File: src/rtl/bcla16_seq_ctrl.sv
`timescale 1ns/1ps
// ---------------------------------------------------------------------------
// bcla16_seq_ctrl
//
// Multi-precision add/subtract sequencer. One 16-bit block carry-lookahead
// adder (bcla16) is time-shared across WORDS limbs. The limbs are processed
// least significant first, and the carry is chained through a register.
//
// Ports
//   clk        in   clock, rising edge
//   rst_n      in   asynchronous active-low reset
//   in_valid   in   op_a/op_b/sub valid
//   in_ready   out  ready to accept an operation (IDLE only)
//   sub        in   0: A+B, 1: A-B (A + ~B + 1)
//   op_a       in   operand A, 16*WORDS bits
//   op_b       in   operand B, 16*WORDS bits
//   out_valid  out  result/cout/ovf valid (DONE)
//   out_ready  in   consumer accepts the result
//   result     out  sum/difference modulo 2^(16*WORDS)
//   cout       out  carry out of the top limb (1 = no borrow on subtract)
//   ovf        out  two's-complement overflow of the full-width operation
//   busy       out  high in RUN and DONE
// ---------------------------------------------------------------------------

// 16-bit block carry-lookahead adder: four 4-bit groups with a second
// lookahead level across the groups. g/p are the block generate/propagate,
// so the caller forms the carry-out as g | (p & cin).
module bcla16 (
    output logic        g,
    output logic        p,
    output logic [15:0] sum,
    input  logic [15:0] A,
    input  logic [15:0] B,
    input  logic        cin
);
    logic [15:0] gb;
    logic [15:0] pb;
    logic [3:0]  gg;
    logic [3:0]  gp;
    logic [3:0]  gc;
    logic [15:0] c;

    assign gb = A & B;
    assign pb = A ^ B;

    always_comb begin
        gg = '0;
        gp = '0;
        for (int k = 0; k < 4; k++) begin
            gg[k] = gb[4*k+3]
                  | (pb[4*k+3] & gb[4*k+2])
                  | (pb[4*k+3] & pb[4*k+2] & gb[4*k+1])
                  | (pb[4*k+3] & pb[4*k+2] & pb[4*k+1] & gb[4*k]);
            gp[k] = &pb[4*k+3 -: 4];
        end
    end

    // Group carries fully expanded from cin so no carry waits on another.
    assign gc[0] = cin;
    assign gc[1] = gg[0] | (gp[0] & cin);
    assign gc[2] = gg[1] | (gp[1] & gg[0]) | (gp[1] & gp[0] & cin);
    assign gc[3] = gg[2] | (gp[2] & gg[1]) | (gp[2] & gp[1] & gg[0])
                 | (gp[2] & gp[1] & gp[0] & cin);

    always_comb begin
        c = '0;
        for (int k = 0; k < 4; k++) begin
            c[4*k]   = gc[k];
            c[4*k+1] = gb[4*k] | (pb[4*k] & gc[k]);
            c[4*k+2] = gb[4*k+1] | (pb[4*k+1] & gb[4*k])
                     | (pb[4*k+1] & pb[4*k] & gc[k]);
            c[4*k+3] = gb[4*k+2] | (pb[4*k+2] & gb[4*k+1])
                     | (pb[4*k+2] & pb[4*k+1] & gb[4*k])
                     | (pb[4*k+2] & pb[4*k+1] & pb[4*k] & gc[k]);
        end
    end

    assign sum = pb ^ c;
    assign g   = gg[3] | (gp[3] & gg[2]) | (gp[3] & gp[2] & gg[1])
               | (gp[3] & gp[2] & gp[1] & gg[0]);
    assign p   = &gp;
endmodule

module bcla16_seq_ctrl #(
    parameter int WORDS = 4
) (
    input  logic                  clk,
    input  logic                  rst_n,
    input  logic                  in_valid,
    output logic                  in_ready,
    input  logic                  sub,
    input  logic [16*WORDS-1:0]   op_a,
    input  logic [16*WORDS-1:0]   op_b,
    output logic                  out_valid,
    input  logic                  out_ready,
    output logic [16*WORDS-1:0]   result,
    output logic                  cout,
    output logic                  ovf,
    output logic                  busy
);
    localparam int         W        = 16 * WORDS;
    localparam logic [2:0] LAST_IDX = 3'(WORDS - 1);

    if (WORDS < 1 || WORDS > 8) begin : g_bad_words
        $error("bcla16_seq_ctrl: WORDS must be in 1..8");
    end

    typedef enum logic [1:0] {
        S_IDLE = 2'd0,
        S_RUN  = 2'd1,
        S_DONE = 2'd2
    } state_e;

    state_e       state_q, state_d;
    logic [W-1:0] a_q, a_d;
    logic [W-1:0] b_q, b_d;
    logic [W-1:0] res_q, res_d;
    logic         c_q, c_d;
    logic         ovf_q, ovf_d;
    logic [2:0]   idx_q, idx_d;

    logic [15:0]  limb_a;
    logic [15:0]  limb_b;
    logic [15:0]  limb_sum;
    logic         limb_g;
    logic         limb_p;
    logic         limb_cout;

    // Limb multiplexer: only indices that exist for this WORDS are decoded.
    always_comb begin
        limb_a = '0;
        limb_b = '0;
        for (int w = 0; w < WORDS; w++) begin
            if (idx_q == 3'(w)) begin
                limb_a = a_q[16*w +: 16];
                limb_b = b_q[16*w +: 16];
            end
        end
    end

    bcla16 u_add (
        .g   (limb_g),
        .p   (limb_p),
        .sum (limb_sum),
        .A   (limb_a),
        .B   (limb_b),
        .cin (c_q)
    );

    assign limb_cout = limb_g | (limb_p & c_q);

    always_comb begin
        state_d = state_q;
        a_d     = a_q;
        b_d     = b_q;
        res_d   = res_q;
        c_d     = c_q;
        ovf_d   = ovf_q;
        idx_d   = idx_q;

        unique case (state_q)
            S_IDLE: begin
                if (in_valid) begin
                    a_d     = op_a;
                    // Subtract as A + ~B + 1: the +1 enters as the first carry.
                    b_d     = sub ? ~op_b : op_b;
                    c_d     = sub;
                    idx_d   = '0;
                    res_d   = '0;
                    state_d = S_RUN;
                end
            end
            S_RUN: begin
                for (int w = 0; w < WORDS; w++) begin
                    if (idx_q == 3'(w)) begin
                        res_d[16*w +: 16] = limb_sum;
                    end
                end
                c_d = limb_cout;
                if (idx_q == LAST_IDX) begin
                    // Operands agree in sign but the sum does not.
                    ovf_d   = (limb_a[15] ~^ limb_b[15]) & (limb_sum[15] ^ limb_a[15]);
                    state_d = S_DONE;
                end else begin
                    idx_d = idx_q + 3'd1;
                end
            end
            S_DONE: begin
                if (out_ready) begin
                    state_d = S_IDLE;
                end
            end
            default: state_d = S_IDLE;
        endcase
    end

    always_ff @(posedge clk or negedge rst_n) begin
        if (!rst_n) begin
            state_q <= S_IDLE;
            a_q     <= '0;
            b_q     <= '0;
            res_q   <= '0;
            c_q     <= 1'b0;
            ovf_q   <= 1'b0;
            idx_q   <= '0;
        end else begin
            state_q <= state_d;
            a_q     <= a_d;
            b_q     <= b_d;
            res_q   <= res_d;
            c_q     <= c_d;
            ovf_q   <= ovf_d;
            idx_q   <= idx_d;
        end
    end

    assign in_ready  = (state_q == S_IDLE);
    assign out_valid = (state_q == S_DONE);
    assign busy      = (state_q == S_RUN) || (state_q == S_DONE);
    assign result    = res_q;
    assign cout      = c_q;
    assign ovf       = ovf_q;
endmodule

File: config.mk
export PLATFORM = ihp-sg13g2
export DESIGN_NAME = bcla16_seq_ctrl
export DESIGN_NICKNAME = d
export VERILOG_FILES = /design/src/rtl/bcla16_seq_ctrl.sv
export SDC_FILE = /design/constraint.sdc
export NUM_CORES = 1
export LEC_CHECK = 0
export BUFFER_PORTS_ARGS = -buffer_cell sg13g2_buf_2
export CORE_MARGIN = 25
export CORE_UTILIZATION = 51
export DETAILED_ROUTE_END_ITERATION = 6
export GPL_TIMING_DRIVEN = 0
export PLACE_DENSITY_LB_ADDON = 0.3
export SYNTH_ARGS = -nofsm -noshare
export SYNTH_HDL_FRONTEND = slang
export SYNTH_SLANG_ARGS = --single-unit
File: constraint.sdc
create_clock -name clk -period 1.9 [get_ports clk]
set_input_delay 0.285 -clock clk [delete_from_list [all_inputs] [get_ports clk]]
set_output_delay 0.285 -clock clk [all_outputs]
set_load 0.02 [all_outputs]
Word-level counts from Yosys, hierarchy flattened
Index checks and enable logic that the tools add are counted.
{ "totals": {"regBits": 199, "inputBits": 133, "out_inout_bits": 69, "word_cells": 189} }
{ "op_classes": {"add_sub_neg": 1, "n_eq_ne": 12, "n_mux": 24, "bitwise_logic": 124, "reduce_logical": 18} }
{ "op_table": {"columns": ["operator", "n"], "rows": [
  ["$mux W16", 12],
  ["$mux W64", 2],
  ["$pmux W64 S2", 1],
  ["$and A1 B1 Y1", 72],
  ["$not A64 Y64", 1],
  ["$or A1 B1 Y1", 46],
  ["$xor A16 B16 Y16", 2],
  ["$reduce_and A3 Y1", 6],
  ["$and A16 B16 Y16", 1],
  ["$reduce_and A16 Y1", 1],
  ["$reduce_and A4 Y1", 4],
  ["$ne A2 B2 Y1 const B", 6],
  ["$eq A3 B2 Y1 const B", 2],
  ["$mux W2", 3],
  ["$mux W3", 2],
  ["$pmux W2 S3", 1],
  ["$pmux W3 S2", 1],
  ["$reduce_and A2 Y1", 3],
  ["$add A3 B1 Y3 const B", 1],
  ["$eq A3 B1 Y1 const B", 1],
  ["$logic_not A3 Y1", 1],
  ["$eq A2 B1 Y1 const B", 1],
  ["$eq A2 B2 Y1 const B", 1],
  ["$logic_not A2 Y1", 1],
  ["other kinds (7)", 7]
]} }

Depth between registers and ports, before layout
Gate-level depths: netlist of the first run.
{ "depth": {"word_depth": 19, "mapped_depth": 15, "mapped_depth_nobuf": 10} }

Modules after synthesis
A second synthesis of the first run with hierarchy kept.
{ "unflattened": {"hier_cells": 856, "area_unflattened_um2": 18788.0} }
{ "by_module_without_submodules": {"columns": ["mod", "instances", "cells_per_inst", "area_per_inst_um2", "seq_area_each_um2"], "rows": [
  ["bcla16_seq_ctrl", 1, 703, 17191.3, 9748.8],
  ["bcla16", 1, 153, 1596.6, 0.0]
]} }

Least setup slack after synthesis of the first run
Ideal clock, no wire load.
{ "synth_timing": {"kind": "register to register", "startpoint": "register idx_q[1]", "endpoint": "register res_q[43], in the netlist result[43]", "setup_ns": 0.123, "arrival_time_ns": 1.643, "t_required_ns": 1.777, "path_slack_ns": 0.134, "stages_incl_launch_ff": 15, "n_path_buf": 4, "period_less_slack_ns": 1.766, "cell_sequence": "dfrbpq_1 > buf_16 > buf_16 > mux2_1 > a22oi_1 > xor2_1 > nand2_1 > a21o_2 > a21oi_2 > nor3_1 > o21ai_1 > buf_2 > buf_8 > nand4_1 > nand3_1"} }
{ "synth_via": {"elab_chain_len": 18, "word_cells_on_any_way": 50, "classes_between": "eq/ne: 4; mux: 10; bitwise: 32; reduce/logical: 4"} }
{ "synth_lines": {"columns": ["element", "line", "source"], "rows": [
  ["start: declaration", "120", "logic [2:0] idx_q, idx_d;"],
  ["start signal: assignment", "213", "idx_q <= idx_d;"],
  ["$logic_not A3 Y1", "134", "if (idx_q == 3'(w)) begin"],
  ["$mux W16 (4 in a row)", "134", null],
  ["$xor A16 B16 Y16 / $and A16 B16 Y16 (equally long branches)", "44, 43", null],
  ["$and A1 B1 Y1, on equally long branches", "51, 52, 53", null],
  ["$or A1 B1 Y1 (tied with other cells)", "51", "| (pb[4*k+3] & gb[4*k+2])"],
  ["$or A1 B1 Y1 / $and A1 B1 Y1 (equally long branches)", "52, 53", null],
  ["$or A1 B1 Y1", "53", "| (pb[4*k+3] & pb[4*k+2] & pb[4*k+1] & gb[4*k]);"],
  ["$and A1 B1 Y1", "61", "assign gc[2] = gg[1] | (gp[1] & gg[0]) | (gp[1] & gp[0] & cin);"],
  ["$or A1 B1 Y1 (2 in a row)", "61", null],
  ["$and A1 B1 Y1", "74", "| (pb[4*k+2] & pb[4*k+1] & pb[4*k] & gc[k]);"],
  ["$or A1 B1 Y1", "74", null],
  ["$xor A16 B16 Y16", "78", "assign sum = pb ^ c;"],
  ["$mux W16", "175", "if (idx_q == 3'(w)) begin"],
  ["$pmux W64 S2", "161", "unique case (state_q)"],
  ["end signal: assignment", "210", "res_q <= res_d;"],
  ["end: declaration", "117", "logic [W-1:0] res_q, res_d;"]
]} }
Several ways; a longest one is shown, not always the timed one. The select of a mux whose other input is x is not followed.
A chain may end at the register's enable or synchronous reset.

Worst setup path after layout of the first run
{ "layout_timing": {"startpoint": "register idx_q[0]", "endpoint": "register res_q[46], in the netlist result[46]"} }
{ "layout_via": {"elab_chain_len": 19, "word_cells_on_any_way": 59, "classes_between": "eq/ne: 4; mux: 10; bitwise: 40; reduce/logical: 5"} }
{ "layout_lines": {"columns": ["element", "line", "source"], "rows": [
  ["$logic_not A3 Y1", "134", null],
  ["$mux W16 (4 in a row)", "134", null],
  ["$xor A16 B16 Y16 / $and A16 B16 Y16 (equally long branches)", "44, 43", null],
  ["$and A1 B1 Y1, on equally long branches", "51, 52, 53", null],
  ["$or A1 B1 Y1 (tied with other cells)", "51", null],
  ["$or A1 B1 Y1 / $and A1 B1 Y1 (equally long branches)", "52, 53", null],
  ["$or A1 B1 Y1", "53", null],
  ["$and A1 B1 Y1", "62", "assign gc[3] = gg[2] | (gp[2] & gg[1]) | (gp[2] & gp[1] & gg[0])"],
  ["$or A1 B1 Y1 (2 in a row)", "62", null],
  ["$or A1 B1 Y1", "63", "| (gp[2] & gp[1] & gp[0] & cin);"],
  ["$and A1 B1 Y1", "71", "| (pb[4*k+1] & pb[4*k] & gc[k]);"],
  ["$or A1 B1 Y1", "71", null],
  ["$xor A16 B16 Y16", "78", null],
  ["$mux W16", "175", null],
  ["$pmux W64 S2", "161", null]
]} }
Several ways; a longest one is shown, not always the timed one. The select of a mux whose other input is x is not followed.

==> results.txt, run 1 <==
----------------------------------------------------
[Clock tree]
  Number of buffers added by the clock tree synthesis step ... 49
  Clk Tree Root Cell ... sg13g2_buf_8
  CTS tree ... done
  CTS clk-pin slew, worst paths ... 0.03 ns
  Total number of H-tree levels ... 5
  Clock network latency to the later pin of the worst-skew pair ... 0.39 ns
  CTS Sinks ... 199
  Number of buffers between clock root and the deepest sink ... 3

[Worst setup path]
  Data arrival at the endpoint of the critical path ... 2.39 ns
  Critical-path top delay cell ... sg13g2_mux4_1
  CP top delay family ... buffers and inverters
  Critical Path Sink Type ... flip-flop
  Worst-path cell chain ... buf_8 -> buf_16 -> buf_1 -> mux4_1 -> nand3_1 -> and2_1 -> a221oi_1 -> buf_2 -> nand4_1 -> a21o_1 -> nand3_1 -> buf_1 -> xnor2_1 -> nor2_2 -> buf_1 -> mux2_1
  CP peak stage delay ... 0.28 ns
  Critical path fanouts, max ... 3
  Worst Path Required ... 2.17 ns
  Critical path class ... flip-flop to flip-flop
  Cell with the most instances on the worst path ... sg13g2_buf_1
  Slack of the worst reg-to-reg path ... -0.22 ns
  Critical Path Source Type ... flip-flop
  Number of buffer and inverter instances along the worst setup path ... 6

[Final layout]
  Leading cell type in the layout, fill and taps excluded ... sg13g2_buf_2
  Utilization of the core after routing ... 67.2%
  Number of diodes added for antenna fixing ... 0
  Commonest cells after routing, fill and taps aside ... sg13g2_buf_2 (227), sg13g2_dfrbpq_1 (198), sg13g2_buf_1 (184)
  NumNets Final ... 1456
  Share of cells above drive strength 1 ... 25.7%
  Count of filler cells inserted in the layout ... 1603
  Signed area change from the synthesized netlist to the final layout ... 28.2%

[Synthesis]
  Number of storage elements in the synthesis netlist ... 199
  Yosys synthesis warning count ... 1
  Leading post-synthesis cells by cell area ... sg13g2_dfrbpq_1 (53%), sg13g2_mux2_1 (11%), sg13g2_xnor2_1 (6.7%), sg13g2_mux4_1 (5.6%), sg13g2_nand2_1 (5.4%)
  Net count of the mapped netlist ... 1039
  Synth Area per Inst ... 20.2 um2
  Cell taking the most area after synthesis ... sg13g2_dfrbpq_1
  Netlist Area Pre-Place ... 0.0183 mm2
  Sequential-to-total area share from yosys stat ... 53.2%
  Top cell type's share of synthesized area ... 53.2%
  Cell count after synthesis ... 906
  Number of distinct library cells after synthesis ... 35

[Drt]
  Post-route DRC violation count ... 0
  ANT nets after route ... 0
  Wire length reported by the detailed router ... 45700 um
  Via total after detailed routing ... 8245
  Amount of wire on Metal3 after detailed routing ... 20900 um
  DR WL/cell ... 34.4 um
  Router iterations before antenna repair ... 4
  Length of routed Metal4 wiring ... 1800 um
  Vias per inst ... 6.21
  Routed length on Metal2 ... 23000 um
  Detailed router's first-iteration violation count ... 457

[STA]
  Unrepaired setup endpoints after global routing ... yes
  Peak clock frequency supported by timing ... 0.471 GHz
  Final critical-path setup slack ... -0.222 ns
  Fin crit share ... 112%
  Clock period minus final worst setup slack ... 2.12 ns
  Final setup violating endpoints ... 46
  Endpoints failing hold ... 0
  Slew headroom ... 86.4%
  Number of max-fanout violations in the final report ... 1
  Worst setup skew after layout ... 0.0269 ns
  Transition at the pin with the smallest max-transition slack ... 0.341 ns
  Max-slew violation count ... 0

[GRT]
  Via count of the first global-routing pass ... 8549
  Wire length of the first global-routing pass ... 66000 um
  Total routing resource utilization after global routing ... 10.3%
  Final global-route overflow total ... 0
  Initial antenna violation count ... 0
  Largest net degree at the start of global routing ... 17

[Placement]
  Worst slack, placed ... -1.09 ns
  Port Buf Inserts ... 200
  Final estimated routing congestion in global placement ... 0.555
  Sum of net half-perimeters after detailed placement ... 35400 um

[Die]
  Starting utilization of the core area ... 52.4%
  Core Region ... 0.0349 mm2
  Tap cells ... 0
  Die Y-Extent ... 240 um
  Total number of placement rows ... 49
  Die extent in x ... 240 um
  Die ar. ... 0.0574 mm2
  Number of ports placed on the die boundary ... 202

[Run]
  # Max-Cap Violations ... 0

[Run status]
  Violated checks ... fanout limit, setup timing
  Outcome ... finished, violations left

[Worst hold path]
  Min-Delay Path Class ... input port to flip-flop

----------------------------------------------------
==> registers in the layout, indices dropped and copies added, names as in the netlist <==
register	cells
result	64
a_q	64
b_q	64
ovf	1
idx_q	3
state_q	2
cout	1
==> repair_timing <==
action                                 4_1_cts  5_1_grt
hold buffers                                 0        1
endpoints found under the hold margin        0        1
pin swaps                                   46       29
resized for setup                           75       18
setup endpoints to repair                   80       70
setup buffers                               76       24
==> routing by layer <==
metal	vias to the layer above	share of wire (%)	GRT usage (%)
Metal5	-	0	0
Metal4	0	3.9	0.263
Metal1	4149	-	-
Metal2	3850	50	24.9
Metal3	246	46	16.8
==> path summary, 6_finish.rpt <==
path | startpoint | to | cells past startpoint
max in group asynchronous | rst_n | b_q[25]$_DFFE_PN0P_ | 6
max | idx_q[0]$_DFFE_PN0P_ | result[46]$_DFFE_PN0P_ | 16
max reg2reg | idx_q[0]$_DFFE_PN0P_ | result[46]$_DFFE_PN0P_ | 16
min reg2reg | b_q[16]$_DFFE_PN0P_ | b_q[16]$_DFFE_PN0P_ | 2
min | out_ready | state_q[1]$_DFFE_PN0P_ | 2
min in group asynchronous | rst_n | b_q[63]$_DFFE_PN0P_ | 2
==> cell type report <==
cell class / count / area, um2 / area share [%]
Multi-Input combinational cell: 625 / 7950 / 33.8
Clock buffer: 49 / 1500 / 6.40
Sequential cell: 199 / 9750 / 41.5
Clock inverter: 7 / 38.1 / 0.162
Buffer: 67 / 791 / 3.37
Timing Repair Buffer: 367 / 3380 / 14.4
Inverter: 14 / 79.8 / 0.340
==> cells by family (layout without fill, tap and decap cells) <==
kind of cell / after synthesis / count (layout) / share of synthesized area [%]
flip-flops: 199 / 199 / 53.2
multiplexers: 142 / 142 / 17.0
AO/OA/AOI/OAI: 147 / 147 / 7.77
XOR/XNOR: 90 / 90 / 7.13
AND/OR/NAND/NOR: 246 / 246 / 10.7
buffers and inverters: 82 / 504 / 4.21
==> stage by stage <==
| step | std cells | hold slack [ns] | area, um2 | TNS [ns] |
|---|---|---|---|---|
| 2_1_floorplan | 906 | 0.262 | 18300 | 0 |
| 3_3_place_gp | 1106 | 0.271 | 20100 | -195.74 |
| 3_5_place_dp | 1187 | 0.276 | 20700 | -53.46 |
| 4_1_cts | 1312 | 0.0424 | 23300 | -2.51 |
| 5_1_grt | 1328 | 0.00141 | 23500 | -12.37 |
| 6_report | 1328 | 0.0762 | 23500 | -5.59 |
==> synthesized netlist by cell type <==
master / number
sg13g2_xor2_1: 5
sg13g2_a22oi_1: 12
sg13g2_a21oi_1: 14
sg13g2_nand3b_1: 4
sg13g2_inv_2: 1
sg13g2_buf_2: 7
sg13g2_buf_4: 1
sg13g2_buf_1: 53
sg13g2_nor2_2: 2
sg13g2_nor3_1: 6
sg13g2_nand2b_1: 3
sg13g2_nand2_2: 1
sg13g2_or2_1: 4
sg13g2_a221oi_1: 3
sg13g2_or3_1: 1
sg13g2_buf_8: 4
sg13g2_nand4_1: 7
sg13g2_a21o_1: 10
sg13g2_mux2_1: 115
sg13g2_a21oi_2: 2
sg13g2_and4_1: 1
sg13g2_dfrbpq_1: 199
sg13g2_mux4_1: 27
sg13g2_nand3_1: 17
sg13g2_nor4_1: 1
sg13g2_nor2_1: 42
sg13g2_xnor2_1: 85
sg13g2_and3_1: 2
sg13g2_o21ai_1: 105
sg13g2_buf_16: 3
sg13g2_nand2_1: 136
sg13g2_nor2b_1: 3
sg13g2_a21o_2: 1
sg13g2_and2_1: 16
sg13g2_inv_1: 13
Power of run 1 is left out: the tool's default activity adds up to more than one toggle a clock period on the data nets, which glitch-free logic cannot reach.
==> run 2: changes to the inputs <==
--- a/config.mk
+++ b/config.mk
@@ -6,7 +6,7 @@
 export NUM_CORES = 1
 export LEC_CHECK = 0
 export BUFFER_PORTS_ARGS = -buffer_cell sg13g2_buf_2
-export CORE_MARGIN = 25
+export CORE_MARGIN = 22
 export CORE_UTILIZATION = 51
 export DETAILED_ROUTE_END_ITERATION = 6
 export GPL_TIMING_DRIVEN = 0
==> run 2 against run 1 <==
The run still ends with fanout limit, setup timing unresolved; critical path depth unchanged; first-iteration DRC count increased by 9.0%; worst hold slack better by 0.00052 ns; highest routed layer unchanged.
==> results.txt, run 2 (synthesis results as in run 1) <==
----------------------------------------------------
[Run status]
  Outcome ... finished, violations left
  Violated checks ... fanout limit, setup timing

[Worst hold path]
  Hold-critical path depth ... 2 (unchanged)
  Worst Hold Endpoint ... state_q[1]$_DFFE_PN0P_
  Min-Delay Path Class ... input port to flip-flop
  Critical hold path startpoint ... out_ready

[GRT]
  Via count of the first global-routing pass ... 8744 (+2.3%)
  Final global-route overflow total ... 0 (unchanged)
  Wire length of the first global-routing pass ... 66500 um (+0.77%)
  Initial antenna violation count ... 0 (unchanged)
  Total routing resource utilization after global routing ... 11.0% (+0.68 points)
  Largest net degree at the start of global routing ... 17 (unchanged)

[STA]
  Peak clock frequency supported by timing ... 0.470 GHz (-0.33%)
  Final setup violating endpoints ... 50 (+8.7%)
  Max-slew violation count ... 0 (unchanged)
  Endpoints failing hold ... 0 (unchanged)
  Number of max-fanout violations in the final report ... 1 (unchanged)
  Final critical-path setup slack ... -0.229 ns (-0.00703 ns)
  Unrepaired setup endpoints after global routing ... yes
  Clock period minus final worst setup slack ... 2.13 ns (+0.00703 ns)
  Transition at the pin with the smallest max-transition slack ... 0.352 ns (+0.0103 ns)
  Slew headroom ... 86.0% (-0.41 points)
  Worst setup skew after layout ... 0.0121 ns (-0.0149 ns)
  Fin crit share ... 112% (+0.37 points)
  Sum of negative setup slack ... -7.62 ns (-2.03 ns)

[Final layout]
  Signed area change from the synthesized netlist to the final layout ... 28.9%
  Number of diodes added for antenna fixing ... 0 (unchanged)
  Share of cells above drive strength 1 ... 26.6% (+0.88 points)
  NumNets Final ... 1457 (+0.069%)
  Commonest cells after routing, fill and taps aside ... sg13g2_buf_2 (229), sg13g2_dfrbpq_1 (197), sg13g2_buf_1 (176)
  Post-layout instance count excluding filler cells ... 1329 (+0.075%)
  Post-route cell area ... 0.0236 mm2 (+0.57%)
  Count of filler cells inserted in the layout ... 1608 (+0.31%)
  Leading cell type in the layout, fill and taps excluded ... sg13g2_buf_2
  Utilization of the core after routing ... 67.5% (+0.21 points)

[Worst setup path]
  Reg2reg end ... result[14]$_DFFE_PN0P_
  Critical Path Sink Type ... flip-flop
  Worst Path Required ... 2.16 ns (about the same)
  Slack of the worst reg-to-reg path ... -0.23 ns (about the same)
  CP peak stage delay ... 0.20 ns (-0.08 ns)
  Critical path class ... flip-flop to flip-flop
  FF-to-FF path depth ... 16 (unchanged)
  Data arrival at the endpoint of the critical path ... 2.39 ns (about the same)
  Critical path fanouts, max ... 7 (+4)
  Critical-path top delay cell ... sg13g2_dfrbpq_2
  Beginning of the worst register-to-register path ... idx_q[1]$_DFFE_PN0P_
  Critical Path Source Type ... flip-flop
  Worst-path cell chain ... buf_16 -> buf_16 -> buf_16 -> mux2_1 -> a22oi_1 -> buf_1 -> o21ai_1 -> a21o_1 -> buf_1 -> and4_1 -> a221oi_1 -> nand3_1 -> buf_1 -> xnor2_1 -> nor2_2 -> mux2_1

[Drt]
  Via total after detailed routing ... 8313 (+0.82%)
  Length of routed Metal4 wiring ... 1870 um (+3.7%)
  DR WL/cell ... 34.5 um (+0.12%)
  Post-route DRC violation count ... 0 (unchanged)
  Amount of wire on Metal3 after detailed routing ... 20500 um (-1.6%)
  Router iterations before antenna repair ... 4 (unchanged)
  ANT nets after route ... 0 (unchanged)
  Detailed router's first-iteration violation count ... 498 (+9.0%)
  Routed length on Metal2 ... 23400 um (+1.6%)
  Wire length reported by the detailed router ... 45800 um (+0.20%)
  Vias per inst ... 6.26 (+0.75%)

[Clock tree]
  Number of buffers added by the clock tree synthesis step ... 49 (unchanged)
  CTS tree ... done
  Number of buffers between clock root and the deepest sink ... 3 (unchanged)
  Total number of H-tree levels ... 5 (unchanged)
  CTS hold repair buffers ... 0 (unchanged)
  CTS clk-pin slew, worst paths ... 0.03 ns (about the same)
  Clk Tree Root Cell ... sg13g2_buf_8
  Clock network latency to the later pin of the worst-skew pair ... 0.38 ns (about the same)
  CTS Sinks ... 199 (unchanged)

[Die]
  Total number of placement rows ... 49 (unchanged)
  Die extent in x ... 234 um (-2.5%)
  Starting utilization of the core area ... 52.3% (-0.13 points)
  Core Region ... 0.0350 mm2 (+0.25%)
  Tap cells ... 0 (unchanged)
  Die Y-Extent ... 234 um (-2.5%)
  Number of ports placed on the die boundary ... 202 (unchanged)
  Die ar. ... 0.0545 mm2 (-4.9%)

[Placement]
  Post-DP Area ... 0.0207 mm2 (about the same)
  Placed cells ... 1186 (-0.084%)
  Port Buf Inserts ... 200 (unchanged)
  Sum of net half-perimeters after detailed placement ... 34900 um (-1.4%)
  Final estimated routing congestion in global placement ... 0.577 (+3.9%)

[Run]
  # Max-Cap Violations ... 0 (unchanged)

----------------------------------------------------
## run 2: cell types whose count changed in the layout (fill, tap and decap cells not counted), moves of 2 or more
cell / change
sg13g2_a21oi_1: -2
sg13g2_a21oi_2: +2
sg13g2_and2_1: +2
sg13g2_and2_2: -2
sg13g2_buf_1: -8
sg13g2_buf_2: +2
sg13g2_buf_8: +7
sg13g2_nand2_1: +2
sg13g2_nand2_2: -2
sg13g2_nor2_1: -2
sg13g2_nor2_2: +2
## run 2: final cells by class
cell class	instances	area, um2	area share (%)
buffer	67	780	3.30
multi-input combinational	625	7960	33.7
inverter	14	79.8	0.338
clock inverter	7	38.1	0.161
clock buffer	49	1500	6.37
timing repair buffer	368	3520	14.9
sequential	199	9750	41.3
## run 2: layer usage
layer,up-vias,global-route usage (%),share of wire (%)
Metal1,4150,-,-
Metal3,264,17.6,45
Metal4,0,0.411,4.1
Metal5,-,0,0
Metal2,3899,26.9,51
## run 2: repair_timing
action | in CTS | in global routing
gates cloned | 0 | 0
pin swaps | 54 | 34
setup endpoints to repair | 71 | 91
endpoints found under the hold margin | 0 | 0
gates resized for setup | 75 | 34
setup buffers | 81 | 26
## run 2: how the worst max path moves through the flow
stage,from,depth (start not counted),end
after global placement,rst_n,1,result[49]$_DFFE_PN0P_
after global routing,idx_q[1]$_DFFE_PN0P_,18,result[56]$_DFFE_PN0P_
after CTS,idx_q[0]$_DFFE_PN0P_,15,result[62]$_DFFE_PN0P_
after detailed placement,idx_q[0]$_DFFE_PN0P_,13,result[35]$_DFFE_PN0P_
after floorplan,idx_q[1]$_DFFE_PN0P_,14,result[43]$_DFFE_PN0P_
final,idx_q[1]$_DFFE_PN0P_,16,result[14]$_DFFE_PN0P_
## run 2: through the flow
step	setup slack [ns]	hold WS, ns
final	-0.229	0.0767
after detailed placement	-1.09	0.275
after CTS	-0.123	0.0564
after global placement	-1.02	0.271
after global routing	-0.358	0.0477
after floorplan	0.134	0.262
## run 2: critical path, delay by kind of cell, from the launching register on
family	cells	cell delay, ns
buf+inv	6	0.54
mux	2	0.29
flops	1	0.20
xor+xnor	1	0.11
compound gates	4	0.48
simple gates	3	0.37
Power of run 2 is left out for the same reason.
==> run 3: changes to the inputs <==
--- a/config.mk
+++ b/config.mk
@@ -10,7 +10,7 @@
 export CORE_UTILIZATION = 51
 export DETAILED_ROUTE_END_ITERATION = 6
 export GPL_TIMING_DRIVEN = 0
-export PLACE_DENSITY_LB_ADDON = 0.3
+export PLACE_DENSITY = 0.79
 export SYNTH_ARGS = -nofsm -noshare
 export SYNTH_HDL_FRONTEND = slang
 export SYNTH_SLANG_ARGS = --single-unit
==> constraint.sdc (replaced) <==
create_clock -name clk -period 1.9 [get_ports clk]
set_input_delay 0 -clock clk [delete_from_list [all_inputs] [get_ports clk]]
set_output_delay 0 -clock clk [all_outputs]
set_load 0.02 [all_outputs]
==> run 3 against run 2 <==
The flow still finishes with violations (fanout limit, setup timing); largest cell class unchanged; count of clock-buffer cells in the layout unchanged; critical path type unchanged; sequential cell count stayed put; highest routed layer is now Metal5; cell area rose by 8.6%; clock skew is 0.0069 ns higher; via count is 13% higher.
==> results.txt, run 3 (synthesis results as in run 1) <==
----------------------------------------------------
[Clock tree]
  Total number of H-tree levels ... 5 (unchanged)
  Number of buffers added by the clock tree synthesis step ... 49 (unchanged)
  Number of buffers between clock root and the deepest sink ... 3 (unchanged)
  CTS Sinks ... 199 (unchanged)
  Clock network latency to the later pin of the worst-skew pair ... 0.39 ns (about the same)
  CTS clk-pin slew, worst paths ... 0.03 ns (about the same)
  Clk Tree Root Cell ... sg13g2_buf_8
  CTS tree ... done

[STA]
  Sum of negative setup slack ... -6.64 ns (+0.980 ns)
  Peak clock frequency supported by timing ... 0.473 GHz (+0.67%)
  Final setup violating endpoints ... 41 (-18%)
  Clock period minus final worst setup slack ... 2.12 ns (-0.0142 ns)
  Unrepaired setup endpoints after global routing ... yes
  Fin crit share ... 111% (-0.75 points)
  Worst setup skew after layout ... 0.0190 ns (+0.00689 ns)
  Worst hold slack after final layout ... 0.0912 ns (+0.0144 ns)
  Slew headroom ... 86.4% (+0.46 points)
  Max-slew violation count ... 0 (unchanged)
  Final critical-path setup slack ... -0.215 ns (+0.0142 ns)
  Transition at the pin with the smallest max-transition slack ... 0.340 ns (-0.0115 ns)
  Endpoints failing hold ... 0 (unchanged)
  Number of max-fanout violations in the final report ... 1 (unchanged)

[Die]
  Core Region ... 0.0350 mm2 (unchanged)
  Die Y-Extent ... 234 um (unchanged)
  Die ar. ... 0.0545 mm2 (unchanged)
  Total number of placement rows ... 49 (unchanged)
  Die extent in x ... 234 um (unchanged)
  Tap cells ... 0 (unchanged)
  Number of ports placed on the die boundary ... 202 (unchanged)
  Starting utilization of the core area ... 52.3% (unchanged)

[Drt]
  Amount of wire on Metal3 after detailed routing ... 21900 um (+6.8%)
  Wire length reported by the detailed router ... 51300 um (+12%)
  Length of routed Metal4 wiring ... 4030 um (+120%)
  Router iterations before antenna repair ... 5 (+1)
  Via total after detailed routing ... 9367 (+13%)
  Post-route DRC violation count ... 0 (unchanged)
  Detailed router's first-iteration violation count ... 657 (+32%)
  Vias per inst ... 6.48 (+3.6%)
  DR WL/cell ... 35.5 um (+3.1%)
  Routed length on Metal2 ... 25300 um (+8.2%)
  ANT nets after route ... 0 (unchanged)

[Worst setup path]
  Beginning of the worst register-to-register path ... idx_q[1]$_DFFE_PN0P_
  Worst Path Required ... 2.16 ns (about the same)
  CP peak stage delay ... 0.27 ns (+0.07 ns)
  Critical Path Source Type ... flip-flop
  Critical-path top delay cell ... sg13g2_mux4_1
  Critical path fanouts, max ... 5 (-2)
  First element of the critical path ... idx_q[1]$_DFFE_PN0P_
  CP top delay family ... compound AO/OA/AOI/OAI gates
  Worst-path cell chain ... buf_8 -> buf_16 -> buf_2 -> mux4_1 -> inv_2 -> a21oi_2 -> o21ai_1 -> a21o_2 -> buf_8 -> nand2_2 -> nand2_1 -> a21oi_2 -> a221oi_1 -> buf_2 -> mux2_1
  Critical Path Sink Type ... flip-flop
  Number of buffer and inverter instances along the worst setup path ... 6 (unchanged)
  Data arrival at the endpoint of the critical path ... 2.38 ns (about the same)
  Critical path class ... flip-flop to flip-flop

[Placement]
  Sum of net half-perimeters after detailed placement ... 35300 um (+1.2%)
  Port Buf Inserts ... 200 (unchanged)
  Final estimated routing congestion in global placement ... 0.576 (-0.10%)
  Worst slack, placed ... -1.08 ns (+0.00718 ns)

[Final layout]
  NumNets Final ... 1573 (+8.0%)
  Count of filler cells inserted in the layout ... 1333 (-17%)
  Number of diodes added for antenna fixing ... 0 (unchanged)
  Share of cells above drive strength 1 ... 24.2% (-2.4 points)
  Signed area change from the synthesized netlist to the final layout ... 40.0%
  Area of all sequential standard cells ... 0.00975 mm2 (about the same)
  Utilization of the core after routing ... 73.2% (+5.8 points)
  Leading cell type in the layout, fill and taps excluded ... sg13g2_buf_2
  Total area of multi-input combinational cells ... 0.00797 mm2 (+0.14%)
  Commonest cells after routing, fill and taps aside ... sg13g2_buf_2 (225), sg13g2_dfrbpq_1 (198), sg13g2_buf_1 (165)

[Worst hold path]
  Critical hold path startpoint ... sub
  Min-Delay Path Class ... input port to flip-flop

[Power]
  Combinational power share ... 47.2%
  Switching power summed over all nets ... 8.00 mW
  Cell internal pwr ... 16.6 mW
  Cell area power density ... 960 mW/mm2
  Leakage power total ... 855 nW
  VDD IR-drop max ... 0.0160 V
  Relative contribution of the clock network to total power ... 15.6%
  Share of total power consumed by net switching ... 32.5%
  Portion of total power attributed to sequential cells ... 37.2%

[GRT]
  Largest net degree at the start of global routing ... 17 (unchanged)
  Initial antenna violation count ... 0 (unchanged)
  Wire length of the first global-routing pass ... 74300 um (+12%)
  Total routing resource utilization after global routing ... 12.2% (+1.2 points)
  Via count of the first global-routing pass ... 9430 (+7.8%)
  Final global-route overflow total ... 0 (unchanged)

[Run status]
  Violated checks ... fanout limit, setup timing
  Outcome ... finished, violations left

[Run]
  # Max-Cap Violations ... 0 (unchanged)

----------------------------------------------------
run 3: changes by cell type in the layout (fill, tap and decap cells not counted), moves of 2 or more:
cell	change
sg13g2_buf_2	-4
sg13g2_nand2_1	+2
sg13g2_buf_8	-5
sg13g2_and2_1	-2
sg13g2_nand2_2	-2
sg13g2_and2_2	+2
sg13g2_a21oi_2	+3
sg13g2_dlygate4sd3_1	+133
sg13g2_buf_4	+2
sg13g2_a21oi_1	-3
sg13g2_buf_1	-11
run 3: per-layer routing:
metal	GRT usage [%]	vias up	part of all wire, %
Metal5	0	-	0.076
Metal4	1.30	4	7.8
Metal3	18.6	517	43
Metal2	30.3	4453	49
Metal1	-	4393	-
run 3: stage by stage:
step,std cells,instance area [um2],power (mW)
after floorplan,906,18300,15.6
after global placement,1106,20100,17.9
after detailed placement,1185,20700,18.4
after CTS,1434,25400,23.8
after global routing,1445,25700,25.8
final,1445,25700,24.6
run 3: tightest hold or removal path: stages:
cell            delay, ns
sg13g2_buf_1         0.07
sg13g2_buf_1         0.09
sg13g2_buf_1         0.11
sg13g2_xnor2_1       0.11
sg13g2_o21ai_1       0.05
run 3: layout make-up:
cell class | count | share of cell area, %
Sequential cell | 199 | 38.0
Multi-Input combinational cell | 625 | 31.1
Inverter | 14 | 0.332
Clock inverter | 7 | 0.149
Clock buffer | 49 | 5.86
Timing Repair Buffer | 486 | 21.6
Buffer | 65 | 2.98
run 3: power groups by stage:
stage               logic (mW)  registers (mW)  clock network, mW
global route              12.5            9.28               4.03
CTS                       10.9            9.12               3.82
floorplan                 6.35            9.21                  0
global placement          8.80            9.12                  0
finish                    11.6            9.16               3.85
detailed placement        9.24            9.15                  0
run 3: final timing paths:
| check | slack [ns] | cells past startpoint | endpoint |
|---|---|---|---|
| worst max-delay path | -0.22 | 15 | result[23]$_DFFE_PN0P_ |
| worst min-delay path | 0.09 | 5 | b_q[23]$_DFFE_PN0P_ |
| worst max register to register | -0.22 | 15 | result[23]$_DFFE_PN0P_ |
| worst min register to register | 0.28 | 2 | result[40]$_DFFE_PN0P_ |
| max in group asynchronous | 0.82 | 6 | a_q[35]$_DFFE_PN0P_ |
| min in group asynchronous | 0.23 | 3 | b_q[57]$_DFFE_PN0P_ |
run 3: what timing repair did:
action                     CTS  global route
resized for setup           76            35
setup endpoints to repair   86            94
cloned                       0             0
setup buffers               67            22
pin swaps                   53            36
hold endpoints to repair   131             0
hold buffers               133             0
Power figures use the tool's default switching activity.
